<file path="src/rtl/wishbone_request_slice.sv">
// Registered single-outstanding Wishbone (pipelined) request/response slice.
// Optional hung-transfer timeout is built when WISHBONE_REQUEST_SLICE_TIMEOUT_EN is defined.
module wishbone_request_slice #(
  parameter int ADDRESS_WIDTH  = 16,
  parameter int DATA_WIDTH     = 32,
  parameter int TIMEOUT_CYCLES = 256
) (
  input  logic                      i_clk,
  input  logic                      i_rst_n,
  // upstream (bridge master) side
  input  logic                      s_cyc,
  input  logic                      s_stb,
  input  logic                      s_we,
  input  logic [ADDRESS_WIDTH-1:0]  s_adr,
  input  logic [DATA_WIDTH-1:0]     s_dat_w,
  input  logic [DATA_WIDTH/8-1:0]   s_sel,
  output logic                      s_stall,
  output logic                      s_ack,
  output logic                      s_err,
  output logic                      s_rty,
  output logic [DATA_WIDTH-1:0]     s_dat_r,
  // downstream (register block) side
  output logic                      m_cyc,
  output logic                      m_stb,
  output logic                      m_we,
  output logic [ADDRESS_WIDTH-1:0]  m_adr,
  output logic [DATA_WIDTH-1:0]     m_dat_w,
  output logic [DATA_WIDTH/8-1:0]   m_sel,
  input  logic                      m_stall,
  input  logic                      m_ack,
  input  logic                      m_err,
  input  logic                      m_rty,
  input  logic [DATA_WIDTH-1:0]     m_dat_r
);

  localparam int SEL_WIDTH = DATA_WIDTH / 8;

  typedef enum logic [1:0] {
    ST_IDLE,
    ST_REQUEST,
    ST_WAIT_RESP,
    ST_RESPOND
  } state_e;

  typedef enum logic [1:0] {
    RSP_ACK,
    RSP_ERR,
    RSP_RTY
  } rsp_e;

  if (TIMEOUT_CYCLES < 1) begin : g_timeout_range_check
    $error("TIMEOUT_CYCLES must be at least 1");
  end

  state_e                   state_q, state_d;
  logic                     we_q, we_d;
  logic [ADDRESS_WIDTH-1:0] adr_q, adr_d;
  logic [DATA_WIDTH-1:0]    dat_w_q, dat_w_d;
  logic [SEL_WIDTH-1:0]     sel_q, sel_d;
  rsp_e                     rsp_q, rsp_d;
  logic [DATA_WIDTH-1:0]    dat_r_q, dat_r_d;

  logic busy;
  logic rsp_any;
  logic timeout_hit;

  assign busy    = (state_q == ST_REQUEST) || (state_q == ST_WAIT_RESP);
  assign rsp_any = m_ack || m_err || m_rty;

`ifdef WISHBONE_REQUEST_SLICE_TIMEOUT_EN
  localparam int CNT_W = $clog2(TIMEOUT_CYCLES + 1);

  logic [CNT_W-1:0] tmo_cnt_q, tmo_cnt_d;

  // Held at zero while idle so it reads 0 in the first REQUEST cycle.
  always_comb begin
    tmo_cnt_d = tmo_cnt_q;
    if (state_q == ST_IDLE) begin
      tmo_cnt_d = '0;
    end else if (busy) begin
      tmo_cnt_d = tmo_cnt_q + 1'b1;
    end
  end

  // The increment taken this cycle would reach TIMEOUT_CYCLES.
  assign timeout_hit = busy && (tmo_cnt_q == CNT_W'(TIMEOUT_CYCLES - 1));

  always_ff @(posedge i_clk or negedge i_rst_n) begin
    if (!i_rst_n) begin
      tmo_cnt_q <= '0;
    end else begin
      tmo_cnt_q <= tmo_cnt_d;
    end
  end
`else
  assign timeout_hit = 1'b0;
`endif

  // State and captured request/response registers.
  always_ff @(posedge i_clk or negedge i_rst_n) begin
    if (!i_rst_n) begin
      state_q <= ST_IDLE;
      we_q    <= 1'b0;
      adr_q   <= '0;
      dat_w_q <= '0;
      sel_q   <= '0;
      rsp_q   <= RSP_ACK;
      dat_r_q <= '0;
    end else begin
      // NOTE: non-blocking assignments here so every register samples pre-edge values.
      state_q <= state_d;
      we_q    <= we_d;
      adr_q   <= adr_d;
      dat_w_q <= dat_w_d;
      sel_q   <= sel_d;
      rsp_q   <= rsp_d;
      dat_r_q <= dat_r_d;
    end
  end

  // Next-state and capture logic.
  always_comb begin
    // NOTE: every target gets a default first so no path leaves it unassigned (no latch).
    state_d = state_q;
    we_d    = we_q;
    adr_d   = adr_q;
    dat_w_d = dat_w_q;
    sel_d   = sel_q;
    rsp_d   = rsp_q;
    dat_r_d = dat_r_q;

    unique case (state_q)
      ST_IDLE: begin
        if (s_cyc && s_stb) begin
          state_d = ST_REQUEST;
          we_d    = s_we;
          adr_d   = s_adr;
          dat_w_d = s_dat_w;
          sel_d   = s_sel;
        end
      end
      ST_REQUEST: begin
        if (!m_stall && rsp_any) begin
          state_d = ST_RESPOND;
        end else if (timeout_hit) begin
          state_d = ST_RESPOND;
        end else if (!m_stall) begin
          state_d = ST_WAIT_RESP;
        end
      end
      ST_WAIT_RESP: begin
        if (rsp_any || timeout_hit) begin
          state_d = ST_RESPOND;
        end
      end
      ST_RESPOND: begin
        state_d = ST_IDLE;
      end
      default: begin
        state_d = ST_IDLE;
      end
    endcase

    // A response seen while the request is still stalled is not a valid reply.
    if (busy && state_d == ST_RESPOND) begin
      if (rsp_any && !(state_q == ST_REQUEST && m_stall)) begin
        if (m_err) begin
          rsp_d   = RSP_ERR;
          dat_r_d = '0;
        end else if (m_rty) begin
          rsp_d   = RSP_RTY;
          dat_r_d = '0;
        end else begin
          rsp_d   = RSP_ACK;
          dat_r_d = m_dat_r;
        end
      end else begin
        rsp_d   = RSP_ERR;
        dat_r_d = '0;
      end
    end
  end

  // Outputs decoded from state; the response pulse is dropped if the master abandoned the cycle.
  always_comb begin
    s_stall = 1'b1;
    s_ack   = 1'b0;
    s_err   = 1'b0;
    s_rty   = 1'b0;
    m_cyc   = 1'b0;
    m_stb   = 1'b0;

    unique case (state_q)
      ST_IDLE: begin
        s_stall = 1'b0;
      end
      ST_REQUEST: begin
        m_cyc = 1'b1;
        m_stb = 1'b1;
      end
      ST_WAIT_RESP: begin
        m_cyc = 1'b1;
      end
      ST_RESPOND: begin
        s_err = s_cyc && (rsp_q == RSP_ERR);
        s_rty = s_cyc && (rsp_q == RSP_RTY);
        s_ack = s_cyc && (rsp_q == RSP_ACK);
      end
      default: begin
        s_stall = 1'b1;
      end
    endcase
  end

  assign m_we    = we_q;
  assign m_adr   = adr_q;
  assign m_dat_w = dat_w_q;
  assign m_sel   = sel_q;
  assign s_dat_r = dat_r_q;

endmodule

</file>
<file path="config.mk">
export PLATFORM = ihp-sg13g2
export DESIGN_NAME = wishbone_request_slice
export DESIGN_NICKNAME = d
export VERILOG_FILES = /design/src/rtl/wishbone_request_slice.sv
export SDC_FILE = /design/constraint.sdc
export NUM_CORES = 1
export LEC_CHECK = 0
export ABC_AREA = 1
export BUFFER_PORTS_ARGS = -buffer_cell sg13g2_buf_2
export CORE_AREA = 30 30 152 155
export CTS_CLUSTER_DIAMETER = 60
export DETAILED_ROUTE_END_ITERATION = 12
export DIE_AREA = 0 0 182 185
export GPL_ROUTABILITY_DRIVEN = 1
export PLACE_DENSITY = 0.78
export SYNTH_ARGS = -nofsm -noshare
export SYNTH_HDL_FRONTEND = slang
export SYNTH_SLANG_ARGS = --single-unit
</file>
<file path="constraint.sdc">
create_clock -name i_clk -period 2.5 [get_ports i_clk]
set_input_delay 0.75 -clock i_clk [delete_from_list [all_inputs] [get_ports i_clk]]
set_output_delay 0.75 -clock i_clk [all_outputs]
set_load 0.005 [all_outputs]
</file>
# == After elaboration in Yosys (flattened, before gate mapping) ==
# Index checks and enable logic that the tools add are counted.
# op_classes
n_eq_ne,6
muxes,17
reduce_logical,17
# ops
op,n
two-way mux 32 bit,3
two-way mux 2 bit,7
equality test 2 bit (second input constant),4
logical AND 1 bit,8
one-hot mux 2 bit (4 select lines),1
two-way mux 1 bit,6
equality test 2 x 1 -> 1 bit (second input constant),2
zero test 2 bit,2
logical OR 1 bit,3
zero test 1 bit,2
AND reduction 2 bit,1
OR reduction 2 bit,1
# word_totals
reg_bits,89
input_bits,93
out_inout_bits,91
elab_cells,47

# == Depth between registers and ports, before layout ==
# Gate-level depths: netlist (run 1).
# depth
word_depth,7
mapped_depth,11
ltp_nobuf,9

# == Least setup slack after synthesis (run 1) ==
# Ideal clock, no wire load.
# synth_timing
kind,input to output
from,in s_cyc
to,out s_ack
arrival_time_ps,964
t_required_ps,1750
setup_slack_ps,786
path_stages,2
path_buffers,0
path_cell_list,nand3_1 nor3_1
# synth_between
elab_chain_cells,2
# synth_lines
element,line,source
from (decl),11,"input logic s_cyc,"
logical AND 1 bit,207,s_ack = s_cyc && (rsp_q == RSP_ACK);
two-way mux 1 bit,193,unique case (state_q)
to (decl),18,"output logic s_ack,"
# Every way passes these cells.

# == Final worst setup path (run 1) ==
# Ends and elaborated chain as after synthesis.

==> results of run 1 <==
## power groups by stage
stage	registers [W]	clock network, W	logic [W]
floorplan	0.00296	0	0.000702
global placement	0.00297	0	0.00140
detailed placement	0.00299	0	0.00143
finish	0.00298	0.000848	0.00141
CTS	0.00298	0.000863	0.00144
global route	0.00302	0.000911	0.00156
## layout make-up
| type | instances | area [µm²] | share of cell area, % |
|---|---|---|---|
| flip-flops and latches | 89 | 4360 | 46.0 |
| multi-input cells | 239 | 2580 | 27.2 |
| repair buffers | 238 | 2070 | 21.8 |
| clock buffers | 17 | 392 | 4.13 |
| inverters | 8 | 43.5 | 0.459 |
| clock inverters | 7 | 38.1 | 0.402 |
## cells in the final DEF (no fill, tap or decap), types with 15 or more instances in the layout
cell and n:
nand2_2 33, nor3_1 35, nand2_1 76, buf_1 51
mux2_1 53, buf_2 187, buf_8 16, dfrbpq_1 89
inv_1 15, nand3_1 37
## per-stage QoR
step	setup WS (ps)	cell area (µm²)	hold WS [ps]	utilization, %
2_1_floorplan	786	7250	273	-
3_3_place_gp	534	9050	278	59.7
3_5_place_dp	489	9050	281	59.7
4_1_cts	519	9480	291	62.6
5_1_grt	460	9480	300	62.6
6_report	538	9480	288	62.6
## cells in the mapped netlist
library cell / n
nor3_1: 35
o21ai_1: 1
nor2_2: 1
mux2_1: 53
buf_1: 19
or2_1: 1
nand2_2: 33
buf_2: 2
nor2_1: 1
nand2_1: 76
nand3_1: 37
buf_4: 1
nor3_2: 1
dfrbpq_1: 89
inv_1: 8
buf_8: 4
## layer usage
layer,wire (µm),vias up,part of all wire [%],track usage (%)
Metal1,-,1744,-,-
Metal2,10100,1509,54,18.4
Metal3,8390,31,45,12.0
Metal4,232,0,1.2,0.107
Metal5,0,-,0,0
## worst paths after layout
kind | start | slack [ps] | end
max | s_cyc | 540 | s_ack
max in group asynchronous | i_rst_n | 1220 | m_dat_w[23]$_DFFE_PN0P_
min reg2reg | s_dat_r[21]$_DFFE_PN0P_ | 290 | s_dat_r[21]$_DFFE_PN0P_
max reg2reg | state_q[0]$_DFF_PN0_ | 1000 | m_adr[4]$_DFFE_PN0P_
min | s_dat_r[21]$_DFFE_PN0P_ | 290 | s_dat_r[21]$_DFFE_PN0P_
min in group asynchronous | i_rst_n | 650 | m_we$_DFFE_PN0P_
## cells by family (layout without fill, tap and decap cells)
family	after synthesis	in the layout	share of synthesized area, %
compound gates	1	1	0.125
buf+inv	34	270	4.26
flops	89	89	60.2
mux	53	53	13.3
simple gates	185	185	22.2
## sequential cells by signal, summed over array words and instances, names as in the netlist
| register | count |
|---|---|
| state_q | 2 |
| m_sel | 4 |
| m_dat_w | 32 |
| m_adr | 16 |
| s_dat_r | 32 |
| rsp_q | 2 |
| m_we | 1 |
## worst register-to-register path, delay by kind of cell, from the launching register on
family	cells	stage delay (ps)
flip-flops	1	230
AND/OR/NAND/NOR	2	130
multiplexers	1	220
buffers and inverters	4	800
==> results.md, run 1 <==
- Status: finished, violations left
- Failing checks: max-fanout violations
- Post_cts resized: 0
- Skew-Pair Late Insertion Delay: 330 ps
- Number of global-route vias before repair: around 3,500
- Tapcell Cnt: 0
- Max FO, Critical Path: 3
- Via count: around 3,300
- Min-delay worst type: flip-flop to flip-flop
- Max-fanout violation count: 1
- DRC viols: 0
- Fillers: between 700 and 800
- VDD IR-drop max: between 6 and 7 mV
- Clock power share: between 10% and 20%
- Starting density of the core: approximately 48%
- Proportion of layout cells with a drive suffix above 1: about 40%
- Worst-path clk slew: 30 ps
- Critical path data arrival time: around 1200 ps
- Area delta synth->final: 30.8%
- Maximum clock path buffer count: 2
- Final Power: ~0.0052 W
- CP endpoint kind: output port
- Number of DRC markers in iteration 0: approximately 180
- # H-tree levels: 4
- Largest area contributor in the synthesized netlist: dfrbpq_1
- Layout Cells excl Fill: around 600
- Total GRT Usage: approximately 7.5%
- Mapped Cells: about 360
- RSZ-0062 raised after global routing: false
- Die height: between 150 and 200 µm
- # placed instances: roughly 570
- Critical path depth in cells: 4
- Synth Area per Inst: between 20 and 25 µm²
- Psw: about 0.0013 W
- Slowest cell on crit path: nand3_1
- Final Cycle Share: around four fifths
- Initial antenna violation count: 0
- Hold Path Depth: 2
- Seq pwr share: 56.8%
- FF+latch count, synth: around 90
- Ys Warns: 1
- Synthesized area: just over 7000 µm²
- I/O Buffers: ~180
- Post-synthesis sequential area ratio: about three fifths
- Clk sinks: a little under 90
- Core Rows: 33
- Crit Path Class: input pin to output port
- Pin count of the biggest net entering global routing: 17
- Final min period: 1960 ps
- Critical Path Start Type: input pin
- Hold_buf cts: 0
- Synthesized Nets: ~460
- Leak: roughly 420 nW
- R2r worst-path depth: 7
- Yosys top cell area share: 60.2%
- Cell Chain, Critical Path: buf_2 > nand3_1 > nor3_1 > buf_2
- Fmax: between 0.5 and 0.6 GHz
- Power per cell area: roughly 550 nW/µm²
- Nets: just under 700
- CP most frequent cell: buf_2
- Placeable Area: around 15,000 µm²
- Largest delay share family, worst path: simple AND/OR/NAND/NOR gates
- Synth area leaders: dfrbpq_1, mux2_1, nand2_1, nand2_2, nand3_1
- Final Routed Wirelength: roughly 19,000 µm
- Grt ovf: 0
- Pins Over Slew Limit: 0
- Avg WL per Cell: ~31 µm
- Final setup vio count: 0
- Switching Fraction: about a quarter
- Die X: ~180 µm
- Slowest cell delay on critical path: around 160 ps
- Hold Vio Cnt, Final: 0
- Num CTS Buffers: 17
- Gpl congestion: ~0.62
- Post-DRT Antenna Nets: 0
- CTS tree: built
- IO Count: about 180
- N_diodes: 0
- P_int: 0.00396 W
- Total negative slack: 0 ps
- DRT Pass-1 Iters: 4
- Global-route wire length before repair: 27,300 µm
- Post-CTS Setup Bufs: 0
- Yosys cell types: 16
- Worst slew pin tran: roughly 290 ps
- CP Buf/Inv Count: 2
- Via density: 5.49
- Combinational cell fraction of total power: 27.0%
- Worst clock skew: between 2 and 3 ps
- Root buffer selected by CTS: buf_4
- DP HPWL: around 16,000 µm
- Max-Cap Viols: 0
- Slew margin rel.: between 80 and 90%
- Worst Path Required: about 1800 ps
- Die area: ~34,000 µm²
No activity file was read; power rests on OpenSTA's default activity.
==> run 2, diff against run 1 <==
--- a/config.mk
+++ b/config.mk
@@ -7,12 +7,12 @@
 export LEC_CHECK = 0
 export ABC_AREA = 1
 export BUFFER_PORTS_ARGS = -buffer_cell sg13g2_buf_2
-export CORE_AREA = 30 30 152 155
+export CORE_AREA = 30 30 160 163
 export CTS_CLUSTER_DIAMETER = 60
 export DETAILED_ROUTE_END_ITERATION = 12
-export DIE_AREA = 0 0 182 185
+export DIE_AREA = 0 0 190 193
 export GPL_ROUTABILITY_DRIVEN = 1
-export PLACE_DENSITY = 0.78
+export PLACE_DENSITY = 0.72
 export SYNTH_ARGS = -nofsm -noshare
 export SYNTH_HDL_FRONTEND = slang
 export SYNTH_SLANG_ARGS = --single-unit
==> constraint.sdc (replaced) <==
create_clock -name i_clk -period 1.6 [get_ports i_clk]
set_input_delay 0.48 -clock i_clk [delete_from_list [all_inputs] [get_ports i_clk]]
set_output_delay 0.48 -clock i_clk [all_outputs]
set_load 0.005 [all_outputs]
==> results.md, run 2 (synthesized netlist as in run 1, its figures left out) <==
- Number of DRC markers in iteration 0: roughly 160
- Max-Cap Viols: 0
- Total GRT Usage: roughly 6.9%
- Global-route wire length before repair: about 27,000 µm
- CP endpoint kind: output port
- CTS tree: built
- Via count: around 3,300
- Final Power: between 0.008 and 0.009 W
- Post-CTS Setup Bufs: 0
- Failing checks: max-fanout violations
- Max-fanout violation count: 1
- Avg WL per Cell: roughly 32 µm
- Area delta synth->final: 32.8%
- Core Rows: 35
- Die X: 190 µm
- Worst slew pin tran: 236 ps
- Initial antenna violation count: 0
- DP HPWL: around 17,000 µm
- Fillers: 940
- Worst-path clk slew: 40 ps
- # H-tree levels: 4
- Slew margin rel.: ~90%
- Status: finished, violations left
- Post-DRT Antenna Nets: 0
- Leak: 535 nW
- Die height: 193 µm
- Tapcell Cnt: 0
- Area of the multi-input gates: 2580 µm²
- Hold Path Depth: 2
- RR Endpoint: m_adr[4]$_DFFE_PN0P_
- Hold Vio Cnt, Final: 0
- Final Routed Wirelength: between 15,000 and 20,000 µm
- Most frequent cells in the layout: buf_2, dfrbpq_1, nand2_1
- Number of global-route vias before repair: roughly 3,500
- Grt ovf: 0
- Leading cell type in the layout, fill and taps excluded: buf_2
- DRC viols: 0
- N_diodes: 0
- Fmax: around 0.67 GHz
- Nets: 697
- RSZ-0062 raised after global routing: false
- Proportion of layout cells with a drive suffix above 1: 40.9%
- Pins Over Slew Limit: 0
- Num CTS Buffers: 17
- Critical Path Start Type: flip-flop
- VDD IR-drop max: between 7 and 8 mV
- DRT Pass-1 Iters: 4
- Skew-Pair Late Insertion Delay: around 330 ps
- Worst Path Required: approximately 1100 ps
- Critical path data arrival time: 1020 ps
- Worst clock skew: slightly above 3 ps
- Starting density of the core: between 40 and 50%
- Die area: between 30,000 and 40,000 µm²
- R2r worst-path depth: 6
- Total negative slack: 0 ps
- Post_cts resized: 0
- Gpl congestion: 0.611
- Crit Path Class: flip-flop to output port
- Pin count of the biggest net entering global routing: 17
- I/O Buffers: 183
- Max FO, Critical Path: 5
- R2R Path Start: state_q[0]$_DFF_PN0_
- Placeable Area: ~17,000 µm²
- IO Count: 184
- Via density: between 5 and 6
- Worst Hold Endpoint: s_dat_r[6]$_DFFE_PN0P_
- Final min period: between 1000 and 1500 ps
- Final Cycle Share: 93.6%
- Seq. cell area: between 4000 and 5000 µm²
- Hold_buf cts: 0
- Clk sinks: just under 90
- R2R Setup Slk: between 300 and 400 ps
- Min-delay worst type: flip-flop to flip-flop
- Maximum clock path buffer count: 2
- Final setup vio count: 0
- Root buffer selected by CTS: buf_4
- Power per cell area: roughly 850 nW/µm²
- Hold_sp: s_dat_r[6]$_DFFE_PN0P_
==> run 2: metal layers <==
metal   wire length [µm]  global-route usage, %  part of all wire (%)  up-vias
Metal4               278                      0                   1.4        0
Metal2             10200                   17.1                    53     1468
Metal5                 0                      0                     0        -
Metal1                 -                      -                     -     1771
Metal3              8740                   11.2                    46       57
==> run 2: worst max-delay path: stages (launching register included) <==
cell and delay [ps]:
dfrbpq_1 250, nand3_1 120, buf_4 110, nor3_1 100
buf_2 110
==> run 2: area by class of cell <==
class	instances	share of cell area (%)
Clock buffer	17	4.07
Clock inverter	7	0.396
Inverter	8	0.453
Multi-Input combinational cell	239	26.8
Sequential cell	89	45.3
Timing Repair Buffer	249	23.0
==> run 2: metrics by stage <==
stage / cell area [µm²] / utilization [%] / hold WS, ps / worst slack [ps] / std cells
6_report: 9620 / 56.1 / 290 / 102 / 609
5_1_grt: 9620 / 56.1 / 301 / 6.08 / 609
4_1_cts: 9610 / 56.0 / 291 / 13.0 / 608
3_5_place_dp: 9180 / 53.5 / 280 / 104 / 584
3_3_place_gp: 9180 / 53.5 / 277 / 130 / 584
2_1_floorplan: 7250 / - / 273 / 345 / 362
==> run 2: power breakdown <==
part / internal [W] / switching [W]
sequential: 0.00430 / 0.000345
combinational: 0.00117 / 0.00108
clock: 0.000766 / 0.000565
total: 0.00624 / 0.00199
==> run 2: how the worst max path moves through the flow <==
stage                          from  cells after the start                       to  slack (ps)
2_1_floorplan                 m_err                      9  s_dat_r[10]$_DFFE_PN0P_         340
3_3_place_gp                  s_cyc                      4                    s_rty         130
3_5_place_dp                  s_cyc                      4                    s_ack         100
4_1_cts        state_q[0]$_DFF_PN0_                      3                    s_ack          10
5_1_grt        state_q[0]$_DFF_PN0_                      4                    s_ack           6
6_report       state_q[0]$_DFF_PN0_                      4                    s_ack         100
==> run 3, diff against run 2 <==
--- a/config.mk
+++ b/config.mk
@@ -7,12 +7,14 @@
 export LEC_CHECK = 0
 export ABC_AREA = 1
 export BUFFER_PORTS_ARGS = -buffer_cell sg13g2_buf_2
-export CORE_AREA = 30 30 160 163
+export CELL_PAD_IN_SITES_DETAIL_PLACEMENT = 0
+export CELL_PAD_IN_SITES_GLOBAL_PLACEMENT = 1
+export CORE_AREA = 30 30 175 178
 export CTS_CLUSTER_DIAMETER = 60
 export DETAILED_ROUTE_END_ITERATION = 12
-export DIE_AREA = 0 0 190 193
+export DIE_AREA = 0 0 205 208
 export GPL_ROUTABILITY_DRIVEN = 1
-export PLACE_DENSITY = 0.72
+export PLACE_DENSITY = 0.74
 export SYNTH_ARGS = -nofsm -noshare
 export SYNTH_HDL_FRONTEND = slang
 export SYNTH_SLANG_ARGS = --single-unit
==> results.md, run 3 (synthesized netlist as in run 1, its figures left out) <==
- Status: finished, violations left
- Failing checks: max-fanout violations
- Final Cycle Share: between 80 and 90%
- RR Endpoint: s_dat_r[20]$_DFFE_PN0P_
- Gpl congestion: slightly below 0.6
- R2R Setup Slk: about 400 ps
- Area delta synth->final: 36.9%
- Placeable Area: between 20,000 and 25,000 µm²
- Final Cell Area: about 10000 µm²
- Critical Path Start Type: flip-flop
- Fmax: approximately 0.7 GHz
- WHS: between 200 and 300 ps
- Grt ovf: 0
- DRT Pass-1 Iters: 4
- Total GRT Usage: approximately 6%
- Core Rows: 39
- Setup crit end: s_err
- DP Worst Slack: around 85 ps
- Critical Path Start: state_q[0]$_DFF_PN0_
- Worst clock skew: roughly 3.3 ps
- Crit Path Class: flip-flop to output port
- Clk sinks: between 80 and 90
- Max-fanout violation count: 1
- Final setup vio count: 0
- Worst Path Required: between 1000 and 1500 ps
- Worst-path clk slew: about 30 ps
- RSZ-0062 raised after global routing: false
- Tapcell Cnt: 0
- Die X: about 210 µm
- Final min period: between 1000 and 1500 ps
- Nets: 696
- Min-delay worst type: flip-flop to flip-flop
- DP HPWL: 16,400 µm
- Cell Chain, Critical Path: nand3_1 > nor3_1 > buf_2
- # H-tree levels: 4
- Final Routed Wirelength: 19,400 µm
- Proportion of layout cells with a drive suffix above 1: ~40%
- Num CTS Buffers: 17
- Slowest cell delay on critical path: about 230 ps
- Post-CTS Setup Bufs: 0
- Avg WL per Cell: about 32 µm
- Number of DRC markers in iteration 0: about 120
- Max-Cap Viols: 0
- Die area: around 43,000 µm²
- R2r worst-path depth: 10
- DP Area: ~9100 µm²
- Final worst slack: 182 ps
- Hold Vio Cnt, Final: 0
- Leak: slightly below 800 nW
- Global-route wire length before repair: approximately 28,000 µm
- Root buffer selected by CTS: buf_8
- Number of global-route vias before repair: between 3,000 and 4,000
- Maximum clock path buffer count: 2
- N_diodes: 0
- Die height: between 200 and 250 µm
- Via count: ~3,300
- CP endpoint kind: output port
- VDD IR-drop max: approximately 16 mV
- Skew-Pair Late Insertion Delay: 290 ps
- Slowest cell on crit path: dfrbpq_1
- IO Count: roughly 180
- I/O Buffers: between 150 and 200
- Power per cell area: a little over 900 nW/µm²
- Total negative slack: 0 ps
- Max FO, Critical Path: 5
- Pins Over Slew Limit: 0
- Post-DRT Antenna Nets: 0
- Pin count of the biggest net entering global routing: 17
- DRC viols: 0
- CTS tree: built
- R2R Path Start: state_q[0]$_DFF_PN0_
- Most frequent cells in the layout: buf_2, dfrbpq_1, nand2_1
- Critical path data arrival time: 940 ps
- Leading cell type in the layout, fill and taps excluded: buf_2
- Starting density of the core: ~34%
- Worst slew pin tran: roughly 260 ps
- Final core utilization: a little under half
- Slew margin rel.: slightly below 90%
- Post_cts resized: 0
- Hold_buf cts: 0
- Via density: between 5 and 6
- Initial antenna violation count: 0
[run 3: cell types whose count changed in the layout (fill, tap and decap cells not counted)]
| cell | previous run | this run |
|---|---|---|
| buf_8 | 18 | 1 |
| buf_1 | 52 | 56 |
| buf_4 | 4 | 0 |
| buf_16 | 0 | 16 |
[run 3: worst max-delay path, delay by kind of cell (launching register included)]
family        cells  cell delay, ps
buf+inv           1             110
flops             1             230
simple gates      2             300
[run 3: worst min-delay path by stage]
stage	startpoint	end	cells after the start
detailed placement	s_dat_r[2]$_DFFE_PN0P_	s_dat_r[2]$_DFFE_PN0P_	2
global placement	s_dat_r[14]$_DFFE_PN0P_	s_dat_r[14]$_DFFE_PN0P_	2
floorplan	s_dat_r[0]$_DFFE_PN0P_	s_dat_r[0]$_DFFE_PN0P_	2
finish	s_dat_r[23]$_DFFE_PN0P_	s_dat_r[23]$_DFFE_PN0P_	2
global route	s_dat_r[12]$_DFFE_PN0P_	s_dat_r[12]$_DFFE_PN0P_	2
CTS	s_dat_r[2]$_DFFE_PN0P_	s_dat_r[2]$_DFFE_PN0P_	2
[run 3: cell type report]
class | instances | area [µm²]
Fill cell | 1277 | 11400
Inverter | 8 | 43.5
Multi-Input combinational cell | 239 | 2580
Clock inverter | 7 | 38.1
Timing Repair Buffer | 248 | 2150
Sequential cell | 89 | 4360
Clock buffer | 17 | 749
[run 3: power by group]
group          internal, W  switching [W]  total (W)
Sequential         0.00430       0.000337    0.00464
Combinational      0.00114        0.00108    0.00223
Clock              0.00151       0.000689    0.00220
[run 3: per-stage QoR]
stage	cells	total power, W
3_5_place_dp	584	0.00695
3_3_place_gp	584	0.00690
6_report	608	0.00907
4_1_cts	608	0.00918
5_1_grt	608	0.00951
2_1_floorplan	362	0.00572
[run 3: metal layers]
metal | GRT usage (%) | routed length (µm) | vias up
Metal5 | 0 | 0 | -
Metal4 | 0 | 90 | 0
Metal3 | 10.2 | 8940 | 24
Metal2 | 14.5 | 10400 | 1486
Metal1 | - | - | 1775
